==> src/rtl/arm_mem_pkg.sv <==
// Shared types and constants for the 16-bit external SRAM data-memory path.
package arm_mem_pkg;

    localparam int DEFAULT_BASE_ADDR   = 1024;
    localparam int DEFAULT_SRAM_ADDR_W = 18;
    localparam int SRAM_DATA_W         = 16;

    typedef enum logic [1:0] {
        IDLE = 2'd0,
        LOW  = 2'd1,
        HIGH = 2'd2,
        DONE = 2'd3
    } state_t;

endpackage

==> src/rtl/sram_controller_if.sv <==
// MEM-stage side of the data-memory port: request, store data, load data and freeze.
interface sram_controller_if;

    logic        rd_en;
    logic        wr_en;
    logic [31:0] address;
    logic [31:0] write_data;
    logic [31:0] read_data;
    logic        ready;

    modport master (
        output rd_en, wr_en, address, write_data,
        input  read_data, ready
    );

    modport slave (
        input  rd_en, wr_en, address, write_data,
        output read_data, ready
    );

endinterface

==> src/rtl/sram_controller.sv <==
// Splits each 32-bit MEM-stage access into two fixed-length 16-bit SRAM phases,
// holding ready low as a pipeline freeze while the sequence runs.
//
//   state | meaning
//   IDLE  | no work; accept and latch a request
//   LOW   | half-word 0 (bits 15:0), ACCESS_CYCLES cycles
//   HIGH  | half-word 1 (bits 31:16), ACCESS_CYCLES cycles
//   DONE  | one cycle, ready high, bus idle
module sram_controller
    import arm_mem_pkg::*;
#(
    parameter logic [31:0] BASE_ADDR     = DEFAULT_BASE_ADDR,
    parameter int          SRAM_ADDR_W   = DEFAULT_SRAM_ADDR_W,
    parameter int          ACCESS_CYCLES = 2
) (
    input  logic                   clk,
    input  logic                   rst,
    sram_controller_if.slave       mem,
    output logic [SRAM_ADDR_W-1:0] sram_addr,
    output logic [SRAM_DATA_W-1:0] sram_dq_out,
    input  logic [SRAM_DATA_W-1:0] sram_dq_in,
    output logic                   sram_dq_oe,
    output logic                   sram_we_n
);

    localparam int IDX_W = SRAM_ADDR_W - 1;
    localparam int CNT_W = (ACCESS_CYCLES > 1) ? $clog2(ACCESS_CYCLES) : 1;
    localparam logic [CNT_W-1:0] CNT_LOAD = CNT_W'(ACCESS_CYCLES - 1);

    state_t            state;
    state_t            next_state;
    logic [CNT_W-1:0]  cnt;
    logic              op_wr;
    logic [IDX_W-1:0]  word_idx;
    logic [31:0]       wdata;
    logic [31:0]       rdata;
    logic              req;
    logic              phase_last;
    logic              phase_entry;
    logic              ready_c;

    assign req           = mem.rd_en | mem.wr_en;
    assign phase_last    = (cnt == '0);
    assign phase_entry   = (next_state != state) && ((next_state == LOW) || (next_state == HIGH));
    assign mem.read_data = rdata;
    assign mem.ready     = ready_c;

    always_comb begin
        next_state  = state;
        ready_c     = 1'b0;
        sram_addr   = '0;
        sram_dq_out = '0;
        sram_dq_oe  = 1'b0;
        sram_we_n   = 1'b1;
        case (state)
            IDLE: begin
                ready_c = !req;
                if (req) next_state = LOW;
            end
            LOW: begin
                sram_addr = {word_idx, 1'b0};
                if (op_wr) begin
                    sram_dq_out = wdata[15:0];
                    sram_dq_oe  = 1'b1;
                    sram_we_n   = 1'b0;
                end
                if (phase_last) next_state = HIGH;
            end
            HIGH: begin
                sram_addr = {word_idx, 1'b1};
                if (op_wr) begin
                    sram_dq_out = wdata[31:16];
                    sram_dq_oe  = 1'b1;
                    sram_we_n   = 1'b0;
                end
                if (phase_last) next_state = DONE;
            end
            DONE: begin
                ready_c    = 1'b1;
                next_state = IDLE;
            end
            default: next_state = IDLE;
        endcase
    end

    always_ff @(posedge clk or negedge rst) begin
        if (!rst) begin
            state <= IDLE;
        end else begin
            state <= next_state;
        end
    end

    // Down-counter reloaded on every phase entry; the phase ends at terminal count zero.
    always_ff @(posedge clk or negedge rst) begin
        if (!rst) begin
            cnt <= '0;
        end else if (phase_entry) begin
            cnt <= CNT_LOAD;
        end else if (!phase_last) begin
            cnt <= cnt - CNT_W'(1);
        end
    end

    // Write wins when both strobes are high; the byte offset within the word is dropped
    // and the word index wraps modulo the SRAM size.
    always_ff @(posedge clk or negedge rst) begin
        if (!rst) begin
            op_wr    <= 1'b0;
            word_idx <= '0;
            wdata    <= '0;
        end else if ((state == IDLE) && req) begin
            op_wr    <= mem.wr_en;
            word_idx <= IDX_W'((mem.address - BASE_ADDR) >> 2);
            wdata    <= mem.write_data;
        end
    end

    always_ff @(posedge clk or negedge rst) begin
        if (!rst) begin
            rdata <= '0;
        end else if (!op_wr && phase_last) begin
            if (state == LOW)  rdata[15:0]  <= sram_dq_in;
            if (state == HIGH) rdata[31:16] <= sram_dq_in;
        end
    end

endmodule

==> src/flat_wrapper.sv <==
// flat-port wrapper written by rule: the top's interface ports become plain ports
module sram_controller_flat import arm_mem_pkg::*;
#(
    parameter logic [31:0] BASE_ADDR     = DEFAULT_BASE_ADDR,
    parameter int          SRAM_ADDR_W   = DEFAULT_SRAM_ADDR_W,
    parameter int          ACCESS_CYCLES = 2
)
  (clk, rst, sram_addr, sram_dq_out, sram_dq_in, sram_dq_oe, sram_we_n, mem_rd_en, mem_wr_en, mem_address, mem_write_data, mem_read_data, mem_ready);
  sram_controller_if mem_i ();
  input  logic clk;
  input  logic rst;
  output logic [SRAM_ADDR_W-1:0] sram_addr;
  output logic [SRAM_DATA_W-1:0] sram_dq_out;
  input  logic [SRAM_DATA_W-1:0] sram_dq_in;
  output logic sram_dq_oe;
  output logic sram_we_n;
  input wire logic [$bits(mem_i.rd_en)-1:0] mem_rd_en;
  input wire logic [$bits(mem_i.wr_en)-1:0] mem_wr_en;
  input wire logic [$bits(mem_i.address)-1:0] mem_address;
  input wire logic [$bits(mem_i.write_data)-1:0] mem_write_data;
  output wire logic [$bits(mem_i.read_data)-1:0] mem_read_data;
  output wire logic [$bits(mem_i.ready)-1:0] mem_ready;
  assign mem_i.rd_en = mem_rd_en;
  assign mem_i.wr_en = mem_wr_en;
  assign mem_i.address = mem_address;
  assign mem_i.write_data = mem_write_data;
  assign mem_read_data = mem_i.read_data;
  assign mem_ready = mem_i.ready;
  sram_controller #(.BASE_ADDR(BASE_ADDR), .SRAM_ADDR_W(SRAM_ADDR_W), .ACCESS_CYCLES(ACCESS_CYCLES)) u_core (.clk(clk), .rst(rst), .mem(mem_i), .sram_addr(sram_addr), .sram_dq_out(sram_dq_out), .sram_dq_in(sram_dq_in), .sram_dq_oe(sram_dq_oe), .sram_we_n(sram_we_n));
endmodule
==> config.mk <==
export PLATFORM = ihp-sg13g2
export DESIGN_NAME = sram_controller_flat
export DESIGN_NICKNAME = d
export VERILOG_FILES = /design/src/rtl/arm_mem_pkg.sv /design/src/rtl/sram_controller_if.sv /design/src/rtl/sram_controller.sv /design/src/flat_wrapper.sv
export SDC_FILE = /design/constraint.sdc
export NUM_CORES = 1
export LEC_CHECK = 0
export ABC_CLOCK_PERIOD_IN_PS = 1300
export BUFFER_PORTS_ARGS = -buffer_cell sg13g2_buf_2
export CORE_MARGIN = 22
export CORE_UTILIZATION = 45
export CTS_CLUSTER_DIAMETER = 120
export DETAILED_ROUTE_END_ITERATION = 10
export PLACE_DENSITY = 0.81
export SETUP_SLACK_MARGIN = 0.1
export SLEW_MARGIN = 5
export SYNTH_ARGS = -nofsm -noshare
export SYNTH_HDL_FRONTEND = slang
export SYNTH_SLANG_ARGS = --single-unit
==> constraint.sdc <==
create_clock -name clk -period 1.3 [get_ports clk]
set_clock_uncertainty 0.2 [all_clocks]
set_input_delay 0.195 -clock clk [delete_from_list [all_inputs] [get_ports clk]]
set_output_delay 0.195 -clock clk [all_outputs]
set_load 0.1 [all_outputs]
==> results.json, run 1 <==
{
  "viasPerCell": 5.556,
  "cts_buffer_depth": 2,
  "via_count": 3100,
  "drv_cap": 0,
  "cts_tree": "built",
  "min_path_type": "input port to register",
  "crit_path_start": "u_core.state[1]",
  "ys_warn_count": 1,
  "area.growth.synth_to_final_pct": 77.17,
  "htree_levels": 4,
  "fp.dieW_um": 165.9,
  "rsz0062_at_grt": "yes",
  "clk_latency_ns": 0.34,
  "fin_crit_sh": 1.199,
  "synth_top_area_frac": 0.6230,
  "place_ws_ns": -0.03369,
  "dieArea_um2": 27510,
  "placed_area_um2": 9638,
  "cts_root_buffer": "buf_4",
  "timing.final.hold_violations": 2,
  "synth_area_per_cell_um2": 23.96,
  "synth_top_cell_by_area": "dfrbpq_1",
  "synth-seq-cells": 85,
  "vdd_drop_max_mv": 17.40,
  "cp.arrival_ns": 1.16,
  "wirelength_um": 17500,
  "max_slew_margin": 0.9066,
  "worst_slew_pin_slew_ns": 0.2341,
  "leakagePower_nw": 351.7,
  "synth_area_leaders": "dfrbpq_1 62%, mux2_1 20%, a22oi_1 2.8%, and2_1 2.4%, nor2b_1 2.3%",
  "cts.sinks": 85,
  "n_antenna_cell": 0,
  "drc": 0,
  "core_um2": 14690,
  "start_kind": "register",
  "antenna_found_initial": 0,
  "die_h_um": 165.9,
  "violations": "hold timing, fanout limit, setup timing",
  "grt_usage": 0.08476,
  "synth_seq_area_share": 0.6230,
  "grt_max_degree": 17,
  "drive_gt1_frac": 0.4247,
  "drt_first_pass_iters": 4,
  "min_period_ns": 1.558,
  "layout.nets": 629,
  "crit_type": "register to primary output",
  "worst_slack_ns": -0.2581,
  "slew_viol_final": 0,
  "tapCellCount": 0,
  "dp_hpwl_um": 11920,
  "path_clk_slew_ns": 0.04,
  "numCtsBuffers": 17,
  "overflow": 0,
  "p_per_area_nw_per_um2": 1478,
  "netlist_area_um2": 6684,
  "worstPathMaxFanout": 5,
  "rows": 32,
  "end_kind": "primary output",
  "start_util": 0.4550,
  "ant_nets": 0,
  "worstPathRequired_ns": 0.90,
  "setup_tns_ns": -8.246,
  "io_buffers": 137,
  "synthCells": 279,
  "gp_congestion": 0.5761,
  "hp-start": "mem_address[10]",
  "ys_types": 25,
  "finalSetupViolCount": 44,
  "first_global_vias": 3377,
  "grt_pass1_wl_um": 25800,
  "drv_fanout": 1,
  "ff_latch_area_um2": 4168,
  "status": "complete, but fails checks",
  "multi_input_area_um2": 2424,
  "drt_first_iter_violations": 122,
  "hold_slack_ns": -0.01484,
  "fin_area_um2": 11840,
  "synthesis.nets": 363,
  "fmax_ghz": 0.6418,
  "io_pins": 153,
  "regToRegStartpoint": "u_core.state[1]",
  "routedWlPerCell_um": 31.35,
  "num-fill-cells": 453
}
[registers in the layout (all words and copies together) (netlist names)]
signal	cells
u_core.cnt	1
u_core.mem.read_data	32
u_core.op_wr	1
u_core.state	2
u_core.wdata	32
u_core.word_idx	17
[layer usage]
metal | share of wire | routed length [um] | global-route usage
Metal3 | 0.41 | 7221 | 0.1261
Metal4 | 0.011 | 198 | 0
Metal5 | 0 | 0 | 0
Metal2 | 0.58 | 10070 | 0.2247
[cells in the final DEF (no fill, tap or decap), types with 3 or more instances in the layout]
master,count
buf_2,90
dfrbpq_1,83
mux2_1,73
dlygate4sd3_1,68
buf_16,41
buf_8,34
buf_4,27
buf_1,25
nor2b_2,18
and2_2,17
a22oi_1,17
inv_1,13
nand2_1,12
o21ai_1,10
nor3_1,4
xor2_1,4
nor2_1,3
nand2_2,3
xnor2_1,3
[timing repair]
action                                  in CTS  in global routing
setup buffers                               11                  3
gates resized for setup                     33                 37
endpoints found under the setup margin     101                124
endpoints found under the hold margin       88                  4
hold buffers                                68                  2
pin swaps                                    6                  8
[power by group]
| part | switching [mW] | internal (mW) |
|---|---|---|
| combinational | 5.34 | 4.61 |
| sequential | 0.503 | 5.36 |
| clock | 0.710 | 0.989 |
[cell usage after synthesis]
master	number
o21ai_1	10
nor3_1	4
or2_1	1
a22oi_1	17
nor4_2	1
nor2_2	1
nand2_1	13
nor4_1	1
buf_8	2
xnor2_1	3
buf_2	8
nand3b_1	1
and2_1	18
nor2b_2	2
dfrbpq_1	85
inv_1	3
nor2b_1	17
nand3_1	1
buf_1	5
nand2_2	2
nor2_1	3
xor2_1	4
buf_4	2
mux2_1	73
a21o_1	2
[final timing paths]
check	to	slack, ns	cells past startpoint
setup / recovery	sram_dq_out[14]	-0.26	6
hold / removal	u_core.word_idx[15]	-0.01	5
setup reg to reg	u_core.mem.read_data[16]	-0.01	8
hold reg to reg	u_core.word_idx[15]	0.08	2
max in group asynchronous	u_core.mem.read_data[22]	0.26	4
min in group asynchronous	u_core.mem.read_data[31]	0.27	2
[worst max-delay path: stages (launching register included)]
cell      delay (ns)
dfrbpq_2        0.19
nor2b_2         0.13
buf_8           0.10
buf_16          0.08
a22oi_1         0.09
nor2b_2         0.11
buf_16          0.12
[area by class of cell]
cell class | count | area share
Clock buffer | 21 | 0.03554
Sequential cell | 85 | 0.3519
Inverter | 3 | 0.002451
Clock inverter | 11 | 0.005056
Multi-Input combinational cell | 174 | 0.2047
Timing Repair Buffer | 264 | 0.4003
[metrics by stage]
step                utilization  total power [mW]  instances  hold WS (ns)
floorplan                     -             11.51        279       0.06122
global placement         0.6561             14.72        444       0.07250
detailed placement       0.6561             14.86        444       0.07527
CTS                      0.7899             17.17        555       0.08545
global route             0.8062             18.06        558      -0.02598
finish                   0.8062             17.50        558      -0.01484
[kinds of logic (layout without fill, tap and decap cells)]
kind of cell,after synthesis,count (layout),synth area share
multiplexers,73,73,0.1982
AO/OA/AOI/OAI,29,29,0.04497
flip-flops,85,85,0.6230
AND/OR/NAND/NOR,65,65,0.08850
XOR/XNOR,7,7,0.01520
buffers and inverters,20,299,0.03013
Note: power is estimated with default switching activity, not from simulation.
==> run 2: changes to the inputs <==
SETUP_SLACK_MARGIN = 0.3   (was 0.1)
==> run 2 against run 1 <==
The flow finishes with violations (fanout limit, setup timing); cell count is 8.6% higher; die area did not move; sequential cell count unchanged; clock power grew 4%; utilization up 14 points; via count increased by 27%; largest power group unchanged; highest routed layer is now Metal5.
==> results.json, run 2 (synthesis gave the netlist of run 1 again) <==
{
  "fmax_ghz": 0.5587,
  "htree_levels": 4,
  "start_kind": "register",
  "seqPwrFrac": 0.301,
  "io_buffers": 137,
  "die_h_um": 165.9,
  "rsz0062_at_grt": "yes",
  "overflow": 0,
  "end_kind": "primary output",
  "dieArea_um2": 27510,
  "p_per_area_nw_per_um2": 1529,
  "numCtsBuffers": 17,
  "comb_power_share": 0.615,
  "vdd_drop_max_mv": 25.94,
  "min_period_ns": 1.790,
  "worst_slew_pin_slew_ns": 0.2647,
  "fin_crit_sh": 1.377,
  "grt_usage": 0.1118,
  "path_clk_slew_ns": 0.04,
  "core_um2": 14690,
  "placed_area_um2": 9651,
  "reg2reg_depth": 10,
  "ff_latch_area_um2": 4226,
  "drt_first_iter_violations": 259,
  "cts_root_buffer": "buf_4",
  "power.switching_mw": 7.905,
  "final_common_cell": "buf_16",
  "num-fill-cells": 212,
  "final_cell_mix": "83 x buf_16, 78 x buf_2, 73 x mux2_1",
  "gp_congestion": 0.5732,
  "crit_type": "register to primary output",
  "swShare": 0.3729,
  "n_antenna_cell": 0,
  "fin_area_um2": 13860,
  "top_usage_layer": "Metal2",
  "grt_max_degree": 17,
  "status": "complete, but fails checks",
  "finalSetupViolCount": 103,
  "drc": 0,
  "multi_input_area_um2": 2448,
  "clk_latency_ns": 0.33,
  "fp.dieW_um": 165.9,
  "worst_slack_ns": -0.4898,
  "first_global_vias": 3784,
  "antenna_found_initial": 0,
  "io_pins": 153,
  "violations": "fanout limit, setup timing",
  "wirelength_um": 27670,
  "cp.arrival_ns": 1.39,
  "metal3_usage": 0.1588,
  "intPower_mw": 13.29,
  "drv_fanout": 1,
  "cts_tree": "built",
  "worstPathMaxFanout": 4,
  "timing.final.hold_violations": 0,
  "pwr-share-clk": 0.084,
  "grt_util_metal2": 0.2986,
  "rows": 32,
  "via_count": 3929,
  "area.growth.synth_to_final_pct": 107.4,
  "drt_first_pass_iters": 5,
  "drive_gt1_frac": 0.4868,
  "tapCellCount": 0,
  "grt_use_metal4": 0.007816,
  "min_path_type": "input port to asynchronous set/reset pin",
  "cts.sinks": 85,
  "ant_nets": 0,
  "routedWlPerCell_um": 45.66,
  "grt_pass1_wl_um": 33210,
  "cts_buffer_depth": 2,
  "slew_viol_final": 0,
  "start_util": 0.4550,
  "power.total_mw": 21.20,
  "viasPerCell": 6.483,
  "max_slew_margin": 0.8944,
  "dp_hpwl_um": 12020,
  "worstPathRequired_ns": 0.90,
  "setup_tns_ns": -20.91,
  "drv_cap": 0,
  "layout.nets": 681,
  "leakagePower_nw": 302.7
}
-- run 2: cell types whose count changed in the layout (fill, tap and decap cells not counted), moves of 5 or more --
cell and delta:
buf_1 +29, nand2_1 -5, nand2_2 +5, buf_8 +10
buf_16 +42, dfrbpq_1 -32, buf_2 -12, dfrbpq_2 +32
buf_4 -21
-- run 2: path summary, 6_finish.rpt --
kind / start / end / slack, ns
max in group asynchronous: rst / u_core.mem.read_data[12] / 0.54
setup reg to reg: u_core.state[0] / u_core.wdata[2] / -0.24
setup / recovery: u_core.state[1] / sram_dq_out[0] / -0.49
hold / removal: rst / u_core.wdata[0] / 0.04
min in group clk: u_core.word_idx[11] / u_core.word_idx[11] / 0.10
hold reg to reg: u_core.word_idx[11] / u_core.word_idx[11] / 0.10
-- run 2: metal layers --
layer | routed length, um | part of all wire
Metal2 | 14820 | 0.54
Metal3 | 11030 | 0.40
Metal4 | 1812 | 0.065
Metal5 | 5 | 0.00018
-- run 2: final cells by class --
class | count | share of cell area
clock buffer | 17 | 0.02827
clock inverter | 11 | 0.004319
inverter | 3 | 0.002094
multi-input combinational | 174 | 0.1766
sequential | 85 | 0.3048
timing repair buffer | 316 | 0.4839
-- run 2: what timing repair did --
| action | in CTS | in global routing |
|---|---|---|
| endpoints found under the setup margin | 153 | 152 |
| setup buffers | 32 | 31 |
| endpoints found under the hold margin | 84 | 0 |
| hold buffers | 68 | 0 |
| pin swaps | 6 | 18 |
| gates resized for setup | 176 | 49 |
-- run 2: stage by stage --
step | hold WS [ns] | std cells | worst slack (ns) | utilization
2_1_floorplan | 0.06122 | 279 | -0.04420 | -
3_3_place_gp | 0.07303 | 447 | 0.005352 | 0.6570
3_5_place_dp | 0.07509 | 447 | -0.008914 | 0.6570
4_1_cts | 0.009988 | 575 | -0.2908 | 0.8882
5_1_grt | 0.01119 | 606 | -0.5282 | 0.9437
6_report | 0.04373 | 606 | -0.4898 | 0.9437
-- run 2: power groups by stage --
stage | logic [mW] | registers, mW | clock network [mW]
after global placement | 8.90 | 5.81 | 0
final | 13.0 | 6.38 | 1.77
after global routing | 13.3 | 6.46 | 1.86
after detailed placement | 8.98 | 5.87 | 0
after floorplan | 4.24 | 7.41 | 0
after CTS | 11.5 | 6.19 | 1.67
-- run 2: critical path: stages, from the launching register on --
cell	delay [ns]
dfrbpq_2	0.20
nor2b_2	0.17
buf_2	0.12
buf_8	0.08
a22oi_1	0.17
nor2b_2	0.17
buf_16	0.13
==> run 3: changes to the inputs <==
SETUP_SLACK_MARGIN = not set   (was 0.3)
==> run 3 against run 2 <==
The run still ends with fanout limit, setup timing unresolved; first-iteration DRC count decreased by 54%; cell count decreased by 8.9%; critical endpoint is now sram_addr[6]; highest routed layer is now Metal4; critical path depth decreased by 1; worst setup slack improved by 0.20 ns; sequential share of layout area increased by 5.4 points; sequential cell count unchanged; global-route usage decreased by 2.4 points; utilization decreased by 15 points; register-to-register slack improved by 0.20 ns.
==> results.json, run 3 (synthesis gave the netlist of run 1 again) <==
{
  "status": "complete, but fails checks",
  "violations": "fanout limit, setup timing",
  "die_h_um": 165.9,
  "max_slew_margin": 0.9025,
  "layout.nets": 627,
  "n_antenna_cell": 0,
  "fp.dieW_um": 165.9,
  "critPathMaxStageDelay_ns": 0.20,
  "drt_first_pass_iters": 4,
  "critical-path-slowest-cell": "dfrbpq_2",
  "clk_latency_ns": 0.34,
  "drv_cap": 0,
  "worst_slew_pin_slew_ns": 0.2445,
  "rsz0062_at_grt": "yes",
  "htree_levels": 4,
  "regToRegStartpoint": "u_core.state[0]",
  "vdd_drop_max_mv": 21.03,
  "leakagePower_nw": 362.5,
  "timing.final.hold_violations": 0,
  "end_kind": "primary output",
  "routedWlPerCell_um": 32.33,
  "rows": 32,
  "p_per_area_nw_per_um2": 1486,
  "wl_metal3_um": 7254,
  "drive_gt1_frac": 0.4239,
  "slew_viol_final": 0,
  "overflow": 0,
  "grt_pass1_wl_um": 26610,
  "cts_root_buffer": "buf_4",
  "power.total_mw": 17.24,
  "area.growth.synth_to_final_pct": 73.64,
  "fin_area_um2": 11610,
  "gp_congestion": 0.5681,
  "first_global_vias": 3368,
  "cp.arrival_ns": 1.19,
  "grt_max_degree": 17,
  "fin_crit_sh": 1.220,
  "io_buffers": 137,
  "io_pins": 153,
  "wirelength_um": 17850,
  "cts_buffer_depth": 2,
  "hp-start": "mem_wr_en",
  "wl_metal4_um": 92,
  "min_period_ns": 1.586,
  "placed_area_um2": 9609,
  "drc": 0,
  "dieArea_um2": 27510,
  "min_path_type": "input port to register",
  "start_kind": "register",
  "crit_type": "register to primary output",
  "viasPerCell": 5.656,
  "worstPathMaxFanout": 8,
  "worst_slack_ns": -0.2861,
  "fmax_ghz": 0.6305,
  "tapCellCount": 0,
  "via_count": 3122,
  "ant_nets": 0,
  "finalSetupViolCount": 63,
  "cts_tree": "built",
  "drv_fanout": 1,
  "grt_usage": 0.08752,
  "dp_hpwl_um": 12690,
  "cts.sinks": 85,
  "crit_path_start": "u_core.state[1]",
  "drt-metal2-wl_um": 10500,
  "core_um2": 14690,
  "path_clk_slew_ns": 0.04,
  "drt_first_iter_violations": 118,
  "numCtsBuffers": 17,
  "antenna_found_initial": 0,
  "final_common_cell": "buf_2",
  "path_cells": "nor2b_2, or2_2, buf_8, and2_1, buf_16",
  "start_util": 0.4550,
  "worstPathRequired_ns": 0.90,
  "final_cell_mix": "116 x buf_2, 83 x dfrbpq_1, 73 x mux2_1"
}
run 3: cell count changes in the layout (fill, tap and decap cells not counted), moves of 10 or more:
| cell | previous run | this run |
|---|---|---|
| buf_16 | 83 | 39 |
| buf_2 | 78 | 116 |
| buf_1 | 54 | 17 |
| dfrbpq_1 | 51 | 83 |
| dfrbpq_2 | 34 | 2 |
| buf_8 | 44 | 34 |
run 3: repair_timing:
| item | 4_1_cts | 5_1_grt |
|---|---|---|
| setup buffers | 6 | 6 |
| hold buffers | 69 | 0 |
| pin swaps | 9 | 13 |
| resized for setup | 31 | 18 |
| hold endpoints to repair | 89 | 0 |
| endpoints found under the setup margin | 39 | 85 |
run 3: routing by layer:
metal,up-vias,global-route usage,part of all wire
Metal5,-,0,0
Metal4,0,0,0.0052
Metal3,22,0.1266,0.41
Metal2,1522,0.2368,0.59
Metal1,1578,-,-
run 3: path summary, 6_finish.rpt:
kind                                            end  slack [ns]  cells past startpoint
setup reg to reg                    u_core.wdata[8]       -0.04                      8
hold reg to reg                 u_core.word_idx[16]        0.08                      2
hold / removal                      u_core.state[0]        0.06                      4
max in group asynchronous  u_core.mem.read_data[11]        0.07                      5
setup / recovery                       sram_addr[6]       -0.29                      5
min in group asynchronous  u_core.mem.read_data[20]        0.31                      2
run 3: metrics by stage:
step                setup TNS (ns)  instances  utilization  setup WS (ns)  hold slack (ns)
floorplan                  -0.3342        279            -       -0.04441          0.06135
global placement                 0        444       0.6537        0.03680          0.07172
detailed placement       -0.005764        445       0.6542      -0.005764          0.07465
CTS                         -9.661        548       0.7773        -0.2943          0.03954
global route                -14.51        552       0.7901        -0.3486          0.06032
finish                      -9.868        552       0.7901        -0.2861          0.05512
run 3: power breakdown:
part / internal, mW / switching [mW] / total [mW]
logic: 4.36 / 5.35 / 9.70
registers: 5.36 / 0.530 / 5.89
clock network: 0.954 / 0.697 / 1.65
run 3: cell type report:
| class | count | area, um^2 |
|---|---|---|
| repair buffers | 262 | 4540 |
| flip-flops and latches | 85 | 4168 |
| multi-input cells | 174 | 2419 |
| clock inverters | 11 | 59.88 |
| clock buffers | 17 | 391.9 |
| fillers | 462 | 3083 |
| inverters | 3 | 29.03 |
run 3: critical path: cells and delay by family, from the launching register on:
| family | cells | cell delay (ns) |
|---|---|---|
| buffers and inverters | 2 | 0.22 |
| DFF | 1 | 0.20 |
| and+or+nand+nor | 3 | 0.44 |
